File: src/rtl/regfile_pkg.sv
// regfile_pkg: shared defaults and FSM state encoding for the multi-port register file
package regfile_pkg;
    localparam int XLEN_DEF  = 32;
    localparam int NREGS_DEF = 32;
    localparam int NRD_DEF   = 2;
    localparam int NWR_DEF   = 2;
    typedef enum logic {INIT, RUN} state_t;
endpackage

File: src/rtl/regfile_if.sv
// regfile_if: read, write, alloc and ready signals of the register file
interface regfile_if
    import regfile_pkg::*;
#(
    parameter int XLEN  = XLEN_DEF,
    parameter int NREGS = NREGS_DEF,
    parameter int NRD   = NRD_DEF,
    parameter int NWR   = NWR_DEF
) ();
    localparam int AW = $clog2(NREGS);
    logic                ready;
    logic [NRD*AW-1:0]   rd_addr;
    logic [NRD*XLEN-1:0] rd_data;
    logic [NRD-1:0]      rd_busy;
    logic [NWR-1:0]      wr_en;
    logic [NWR*AW-1:0]   wr_addr;
    logic [NWR*XLEN-1:0] wr_data;
    logic                alloc_en;
    logic [AW-1:0]       alloc_addr;
    modport master (
        input  ready, rd_data, rd_busy,
        output rd_addr, wr_en, wr_addr, wr_data, alloc_en, alloc_addr
    );
    modport slave (
        output ready, rd_data, rd_busy,
        input  rd_addr, wr_en, wr_addr, wr_data, alloc_en, alloc_addr
    );
endinterface

File: src/rtl/regfile_scoreboard.sv
// regfile_scoreboard: per-register pending bits, set by alloc and cleared by writes
module regfile_scoreboard
    import regfile_pkg::*;
#(
    parameter int NREGS  = NREGS_DEF,
    parameter int NRD    = NRD_DEF,
    parameter int NWR    = NWR_DEF,
    parameter int BYPASS = 1,
    localparam int AW    = $clog2(NREGS)
) (
    input  logic              clk,
    input  logic              rst,
    input  logic              en,
    input  logic              alloc_en,
    input  logic [AW-1:0]     alloc_addr,
    input  logic [NWR-1:0]    wr_en,
    input  logic [NWR*AW-1:0] wr_addr,
    input  logic [NRD*AW-1:0] rd_addr,
    output logic [NRD-1:0]    rd_busy
);
    logic [NREGS-1:0] busy, set_v, clr_v;

    // decode this cycle's alloc (set) and write (clear) targets; gated off outside RUN
    always_comb begin
        set_v = '0;
        clr_v = '0;
        if (en) begin
            if (alloc_en && alloc_addr != '0) set_v[alloc_addr] = 1'b1;
            for (int j = 0; j < NWR; j++)
                if (wr_en[j]) clr_v[wr_addr[j*AW +: AW]] = 1'b1;
        end
    end

    // alloc wins over a same-cycle clear; register 0 never becomes pending
    always_ff @(posedge clk or posedge rst) begin
        if (rst) busy <= '0;
        else     busy <= (set_v | (busy & ~clr_v)) & ~NREGS'(1);
    end

    // pending lookup per read port, optionally seeing a same-cycle clear early
    always_comb begin
        rd_busy = '0;
        for (int k = 0; k < NRD; k++)
            rd_busy[k] = en && busy[rd_addr[k*AW +: AW]] &&
                !(BYPASS != 0 && clr_v[rd_addr[k*AW +: AW]] && !set_v[rd_addr[k*AW +: AW]]);
    end
endmodule

File: src/rtl/regfile_mp.sv
// regfile_mp: multi-port register file with init sweep, write bypass and scoreboard
module regfile_mp
    import regfile_pkg::*;
#(
    parameter int XLEN   = XLEN_DEF,
    parameter int NREGS  = NREGS_DEF,
    parameter int NRD    = NRD_DEF,
    parameter int NWR    = NWR_DEF,
    parameter int BYPASS = 1
) (
    input logic      clk,
    input logic      rst,
    regfile_if.slave bus
);
    localparam int AW = $clog2(NREGS);
    state_t          state, state_n;
    logic [AW-1:0]   cnt, cnt_n;
    logic [XLEN-1:0] regs [NREGS];
    logic            run;

    assign run       = state == RUN;
    assign bus.ready = run;

    // state and sweep index; reset restarts the sweep from register 0
    always_ff @(posedge clk or posedge rst) begin
        if (rst) begin
            state <= INIT;
            cnt   <= '0;
        end else begin
            state <= state_n;
            cnt   <= cnt_n;
        end
    end

    // sweep advances one register per cycle and hands over to RUN after the last one
    always_comb begin
        state_n = state;
        cnt_n   = cnt;
        if (state == INIT) begin
            cnt_n = cnt + 1'b1;
            if (cnt == AW'(NREGS - 1)) state_n = RUN;
        end
    end

    // data array: cleared by the sweep, then written by ports with the highest index winning
    always_ff @(posedge clk) begin
        if (!run) regs[cnt] <= '0;
        else
            for (int j = 0; j < NWR; j++)
                if (bus.wr_en[j] && bus.wr_addr[j*AW +: AW] != '0)
                    regs[bus.wr_addr[j*AW +: AW]] <= bus.wr_data[j*XLEN +: XLEN];
    end

    // combinational reads; r0 and the whole INIT phase read as zero
    always_comb begin
        bus.rd_data = '0;
        for (int k = 0; k < NRD; k++)
            if (run && bus.rd_addr[k*AW +: AW] != '0) begin
                bus.rd_data[k*XLEN +: XLEN] = regs[bus.rd_addr[k*AW +: AW]];
                if (BYPASS != 0)
                    for (int j = 0; j < NWR; j++)
                        if (bus.wr_en[j] && bus.wr_addr[j*AW +: AW] == bus.rd_addr[k*AW +: AW])
                            bus.rd_data[k*XLEN +: XLEN] = bus.wr_data[j*XLEN +: XLEN];
            end
    end

    regfile_scoreboard #(
        .NREGS  (NREGS),
        .NRD    (NRD),
        .NWR    (NWR),
        .BYPASS (BYPASS)
    ) u_sb (
        .clk        (clk),
        .rst        (rst),
        .en         (run),
        .alloc_en   (bus.alloc_en),
        .alloc_addr (bus.alloc_addr),
        .wr_en      (bus.wr_en),
        .wr_addr    (bus.wr_addr),
        .rd_addr    (bus.rd_addr),
        .rd_busy    (bus.rd_busy)
    );
endmodule

File: src/flat_wrapper.sv
// flat-port wrapper written by rule: the top's interface ports become plain ports
module regfile_mp_flat import regfile_pkg::*;
#(
    parameter int XLEN   = XLEN_DEF,
    parameter int NREGS  = NREGS_DEF,
    parameter int NRD    = NRD_DEF,
    parameter int NWR    = NWR_DEF,
    parameter int BYPASS = 1
)
  (clk, rst, bus_ready, bus_rd_data, bus_rd_busy, bus_rd_addr, bus_wr_en, bus_wr_addr, bus_wr_data, bus_alloc_en, bus_alloc_addr);
  regfile_if #(.XLEN(XLEN), .NREGS(NREGS), .NRD(NRD), .NWR(NWR)) bus_i ();
  input logic clk;
  input logic rst;
  output wire logic [$bits(bus_i.ready)-1:0] bus_ready;
  output wire logic [$bits(bus_i.rd_data)-1:0] bus_rd_data;
  output wire logic [$bits(bus_i.rd_busy)-1:0] bus_rd_busy;
  input wire logic [$bits(bus_i.rd_addr)-1:0] bus_rd_addr;
  input wire logic [$bits(bus_i.wr_en)-1:0] bus_wr_en;
  input wire logic [$bits(bus_i.wr_addr)-1:0] bus_wr_addr;
  input wire logic [$bits(bus_i.wr_data)-1:0] bus_wr_data;
  input wire logic [$bits(bus_i.alloc_en)-1:0] bus_alloc_en;
  input wire logic [$bits(bus_i.alloc_addr)-1:0] bus_alloc_addr;
  assign bus_ready = bus_i.ready;
  assign bus_rd_data = bus_i.rd_data;
  assign bus_rd_busy = bus_i.rd_busy;
  assign bus_i.rd_addr = bus_rd_addr;
  assign bus_i.wr_en = bus_wr_en;
  assign bus_i.wr_addr = bus_wr_addr;
  assign bus_i.wr_data = bus_wr_data;
  assign bus_i.alloc_en = bus_alloc_en;
  assign bus_i.alloc_addr = bus_alloc_addr;
  regfile_mp #(.XLEN(XLEN), .NREGS(NREGS), .NRD(NRD), .NWR(NWR), .BYPASS(BYPASS)) u_core (.clk(clk), .rst(rst), .bus(bus_i));
endmodule
File: config.mk
export PLATFORM = asap7
export DESIGN_NAME = regfile_mp_flat
export DESIGN_NICKNAME = d
export VERILOG_FILES = /design/src/rtl/regfile_pkg.sv /design/src/rtl/regfile_if.sv /design/src/rtl/regfile_scoreboard.sv /design/src/rtl/regfile_mp.sv /design/src/flat_wrapper.sv
export SDC_FILE = /design/constraint.sdc
export NUM_CORES = 2
export LEC_CHECK = 0
export BUFFER_PORTS_ARGS = -buffer_cell BUFx2_ASAP7_75t_R
export CAP_MARGIN = 30
export CORE_ASPECT_RATIO = 1.4
export CORE_UTILIZATION = 53
export CORNER = BC
export CTS_BUF_LIST = BUFx4_ASAP7_75t_R
export DETAILED_ROUTE_END_ITERATION = 6
export HOLD_SLACK_MARGIN = 3.0
export PLACE_DENSITY_LB_ADDON = 0.12
export SLEW_MARGIN = 20
export SYNTH_ARGS = -nofsm -noshare
export SYNTH_HDL_FRONTEND = slang
export SYNTH_SLANG_ARGS = --single-unit
export TNS_END_PERCENT = 5
File: constraint.sdc
# times in ps, capacitances in fF
create_clock -name clk -period 700 [get_ports clk]
set_input_delay 210 -clock clk [delete_from_list [all_inputs] [get_ports clk]]
set_output_delay 210 -clock clk [all_outputs]
set_load 1 [all_outputs]
== Word level (Yosys, flattened, before mapping) ==
Memory sizes are Yosys's and may differ from the RTL's.
Index checks and enable logic that the tools add are counted.
Word-level totals
  register bits after elaboration: 37
  memory bits (writable): 1024
  bits of input ports: 94
  output and inout port bits: 67
  word-level logic and storage cells: 92
  memories: 1
Operators by class
  add/sub/neg operators: 1
  $lt $le $gt $ge: 8
  equality and inequality tests: 5
  multiplexer cells: 42
  bitwise operators: 4
  reductions and logical operators: 28
Memories
  u_core.regs: depth 32, width 32, read ports 2, clocked after memory_dff 0, write ports 2, RTL line regfile_mp.sv:18  | logic [XLEN-1:0] regs [NREGS];
Operators by type and width (count)
  32-bit 2-to-1 mux: 13
  32-bit OR: 2
  32-bit bitwise AND: 1
  32-bit inverter: 1
  32-bit OR reduction: 1
  1-bit binary-select mux with 5-bit select: 6
  5-bit by 6-bit less-than comparator with 1-bit output, second input constant: 5
  5-bit nonzero test: 5
  5-bit == test: 4
  1-bit 2-to-1 mux: 19
  1-bit logical AND: 18
  1-bit demux with 5-bit select: 3
  5-bit by 1-bit >= comparator with 1-bit output, second input constant: 3
  5-bit by 1-bit adder with 5-bit output, second input constant: 1
  5-bit == test, second input constant: 1
  5-bit 2-to-1 mux: 1
  1-bit zero test: 4

== Logic depth before layout (Yosys ltp) ==
  depth after elaboration: 14
  mapped depth: 11

== Hierarchy ==
From an unflattened synthesis, not the netlist that was laid out.
Unflattened totals
  cell total of the unflattened synthesis: 8621
  area total of the unflattened synthesis: 1041.799 µm²
By module, submodules not included
  regfile_mp: instances 1, cells each 8143, area each 986.629 µm², seq. area each 300.873 µm²
  regfile_scoreboard: instances 1, cells each 478, area each 55.171 µm², seq. area each 11.751 µm²

== Worst setup path after synthesis ==
No wires, ideal clock.
  path kind: input -> output
  from: in bus_rd_addr[5]
  to: out bus_rd_busy[1]
  arrival: 412.3 ps
  data required time: 490.0 ps
  slack: 77.7 ps
  stages: 9
  path through: BUFx3 -> BUFx2 -> BUFx2 -> BUFx2 -> AND2x2 -> AO33x2 -> OR5x1 -> AND5x1 -> AO22x1
Between the ends
  word-level cells in the longest chain between the ends: 6
  elaborated cells on any way between the ends: 11
  classes of those cells: mux: 6; reduce/logical: 5
RTL lines
  start: declaration: RTL line flat_wrapper.sv:17  | input wire logic [$bits(bus_i.rd_addr)-1:0] bus_rd_addr;
  1-bit binary-select mux with 5-bit select: RTL line regfile_scoreboard.sv:45  | !(BYPASS != 0 && clr_v[rd_addr[k*AW +: AW]] && !set_v[rd_addr[k*AW +: AW]]);
  1-bit 2-to-1 mux (implied by the code): RTL line regfile_scoreboard.sv:45
  1-bit zero test: RTL line regfile_scoreboard.sv:45
  1-bit logical AND: RTL line regfile_scoreboard.sv:45
  1-bit zero test: RTL line regfile_scoreboard.sv:45
  1-bit logical AND (*): RTL line regfile_scoreboard.sv:44  | rd_busy[k] = en && busy[rd_addr[k*AW +: AW]] &&
  end: declaration: RTL line flat_wrapper.sv:16  | output wire logic [$bits(bus_i.rd_busy)-1:0] bus_rd_busy;
Every way passes the cells marked *; elsewhere a longest branch is shown, timed or not. The select of a mux whose other input is x is not followed.

== Worst setup path in the final report ==
  from: in bus_rd_addr[0]
  to: out bus_rd_data[23]
Between the ends
  word-level cells in the longest chain between the ends: 5
  elaborated cells on any way between the ends: 10
  classes of those cells: eq/ne: 2; mux: 3; reduce/logical: 4; memory: 1
RTL lines
  parallel branches: the longest is 4 deep, another holds memory read 32 x 32 bit
  32-bit 2-to-1 mux (*): RTL line regfile_mp.sv:58  | if (run && bus.rd_addr[k*AW +: AW] != '0) begin
  end: declaration: RTL line flat_wrapper.sv:15  | output wire logic [$bits(bus_i.rd_data)-1:0] bus_rd_data;
Mark *: on every way between the ends.

==> metrics.yaml <==
run_status:
  status: "complete, but fails checks"
  violations: "negative setup slack"
min_path:
  hp-class: "reg2reg"
  hold_depth: 1
  hp-start: "u_core.regs[0][8]$_DFFE_PP_"
  whs_endpoint: "u_core.regs[0][8]$_DFFE_PP_"
setup_path:
  end_kind: "output port"
  r2r_end: "u_core.regs[21][18]$_DFFE_PP_"
  crit_chain: "BUFx8 -> BUFx6f -> BUFx24 -> OA211x2 -> OR3x1 -> AND3x1 -> OR3x1 -> AND3x1 -> OA21x2 -> BUFx2"
  r2r_slack_ps: 215
  crit_required_ps: 490
  rr_startpoint: "u_core.bus.ready$_DFF_PP0_"
  cp-start-kind: "input pin"
  cpMaxStageDelayCell: "OA211x2"
  critPathMaxStageDelay_ps: 64
  crit_type: "in2out"
  worstPathArrival_ps: 512
  worstRegToRegCells: 8
  cp_max_fo: 66
yosys:
  yosysSeqAreaShare: 0.279
  syn_avg_cell_area_um2: 0.110
  async_flop_share: 0.0349
  ys_top_cells_by_count: "OR3x1, OA211x2, BUFx2, NAND2x1, INVx1"
  synth_largest_area_cell: "DFFHQNx1"
  syn_inst: 10200
  ys_ff_latch: 1061
  yosysMostFrequentCell: "OR3x1"
  synth_ff_type: "DFFHQNx1"
  synth_area_leaders: "DFFHQNx1, OA211x2, OR3x1"
  yosysWarnings: 1
  ys_types: 43
  synth_top_area_share: 0.267
  syn-cell-area_um2: 1120
sta:
  whs_ps: 37.5
  maxSlewViolCount: 0
  setup_viol: 16
  slew_headroom: 0.180
  skew_ps: 7.93
  tightest_slew_ps: 262
  fmax_mhz: 1390
  finalWorstSetupSlack_ps: -21.9
  rsz0062_at_grt: "false"
  finalCritPeriodShare: 1.03
  tns_ps: -104
  period_needed_ps: 722
  finalHoldViolCount: 0
drt:
  drtIter0Drc: 3379
  drc: 0
  ant_nets: 0
  via_per_inst: 10.4
  detail_route.first_pass.iterations: 5
  wirelength_mm: 45.0
  wl_per_cell_um: 4.35
  via_count: 107000
clock_network:
  cts_root_buffer: "BUFx4"
  cts.sinks: 1061
  cts_setup_buffers: 0
  clock_latency_ps: 111
  clockBufferDepth: 4
  path_clk_slew_ps: 13
  cts_resized: 0
  htreeDepth: 4
  tritoncts: "built"
  cts_hold_repair.buffers: 0
  numCtsBuffers: 192
finish:
  syn_to_final_growth_pct: 0.911
  layout-drive-gt1-share: 0.325
  layout.nets: 9829
  postLayoutCoreUtil: 0.537
  n_antenna_cell: 0
floorplan:
  rows: 201
  core_um2: 2100
  io_pins: 161
  die_x_um: 40.8
  dieArea_um2: 2300
  initial_core_util: 0.532
  die_y_um: 56.4
global_route:
  grt_pass1_wl_mm: 60.3
  grt_pass1_vias: 88100
  grtUsageTotal: 0.222
  grt_max_degree: 67
  grt_overflow: 0
power:
  ir_worst_vdd_mv: 2.55
  power.leakage_nw: 811
  powerDensity_nw_per_um2: 6900
  swShare: 0.310
  comb_power_share: 0.335
  p_sw_mw: 2.42
  internal_power_mw: 5.38
  pwr-share-clk: 0.239
  p_seq_frac: 0.427
placement:
  port_buffers: 160
  gp_congestion: 0.645
  place_hpwl_mm: 27.3
run:
  drv_cap: 0
-- how the worst max path moves through the flow --
| stage | start | to | slack [ps] | cells past startpoint |
|---|---|---|---|---|
| 6_report | bus_rd_addr[0] | bus_rd_data[23] | -22 | 10 |
| 5_1_grt | bus_rd_addr[6] | bus_rd_data[52] | 1 | 10 |
| 4_1_cts | bus_rd_addr[6] | bus_rd_data[52] | 24 | 10 |
| 3_5_place_dp | bus_rd_addr[6] | bus_rd_data[52] | 25 | 10 |
| 3_3_place_gp | bus_rd_addr[5] | bus_rd_data[42] | 23 | 10 |
| 2_1_floorplan | bus_rd_addr[5] | bus_rd_busy[1] | 78 | 9 |
-- flip-flops by register name, summed over array words and instances, names as in the netlist --
name / flops
u_core.u_sb.busy: 31
u_core.regs: 1024
u_core.bus.ready: 1
u_core.cnt: 5
-- power by group through the flow --
| stage | logic (mW) | registers, mW | clock network, mW |
|---|---|---|---|
| final | 2.61 | 3.33 | 1.86 |
| after CTS | 2.56 | 3.33 | 1.83 |
| after floorplan | 2.27 | 3.36 | 0 |
| after detailed placement | 2.54 | 3.39 | 0 |
| after global placement | 2.52 | 3.39 | 0 |
| after global routing | 2.68 | 3.35 | 1.92 |
-- placed cells by master (no fill, tap or decap), types with 4 or more instances in the layout --
| master | instances |
|---|---|
| XOR2x2 | 12 |
| AND5x1 | 8 |
| NAND2x1 | 1113 |
| AND4x1 | 12 |
| INVx2 | 42 |
| BUFx2 | 154 |
| AND3x4 | 7 |
| BUFx16f | 13 |
| XNOR2x2 | 6 |
| OAI21x1 | 15 |
| TIEHIx1 | 37 |
| BUFx10 | 10 |
| AO32x1 | 18 |
| NAND3x1 | 4 |
| BUFx6f | 96 |
| NAND2x2 | 7 |
| OAI22x1 | 7 |
| NOR2x1 | 58 |
| AO21x1 | 100 |
| AND2x2 | 95 |
| OR2x2 | 20 |
| INVx3 | 4 |
| BUFx4 | 268 |
| OA211x2 | 2060 |
| INVx1 | 1105 |
| AND3x2 | 7 |
| AND3x1 | 392 |
| AOI211x1 | 4 |
| DFFHQNx1 | 1024 |
| AO22x1 | 12 |
| AO221x1 | 15 |
| OA21x2 | 156 |
| OR4x1 | 20 |
| DFFASRHQNx1 | 37 |
| OR5x1 | 10 |
| AOI21x1 | 8 |
| OR3x1 | 2645 |
| BUFx3 | 214 |
-- cell families after synthesis --
| family | count (synthesis) | synth area share |
|---|---|---|
| AOI/OAI and AO/OA | 2412 | 0.248 |
| DFF | 1061 | 0.279 |
| buffers and inverters | 2319 | 0.123 |
| other | 1 | 0.0000391 |
| and+or+nand+nor | 4405 | 0.347 |
| xor gates and xnor gates | 18 | 0.00258 |
-- layer usage --
layer  track usage  part of all wire  wire length, um  up-vias
M2           0.443              0.27            12200    57900
M4          0.0837              0.18             7890     1910
M5          0.0763             0.058             2610       63
M3           0.475              0.49            22200    12400
M1               -                 -                -    35200
M7        0.000336           0.00013                6        -
M6         0.00296            0.0028              125        6
-- layout make-up --
type | count | area, um^2
clock buffers | 268 | 27.4
tie cells | 37 | 1.62
flip-flops and latches | 1061 | 313
multi-input cells | 6835 | 669
repair buffers | 498 | 53.2
fillers | 11600 | 974
well taps | 503 | 14.7
inverters | 1110 | 48.7
clock inverters | 41 | 2.38
-- critical path, delay by kind of cell --
kind / cells / cell delay (ps)
compound gates: 2 / 81
buf+inv: 4 / 82
simple gates: 4 / 78
-- per-stage QoR --
step                worst slack (ps)  total power [mW]  cell area (um^2)  cells
floorplan                       77.7              5.62              1120  10300
global placement                22.8              5.91              1090  10000
detailed placement              25.2              5.94              1100  10000
CTS                             24.5              7.71              1130  10300
global route                    1.25              7.94              1130  10400
finish                         -21.9              7.80              1130  10400
Note: power is estimated with default switching activity, not from simulation.
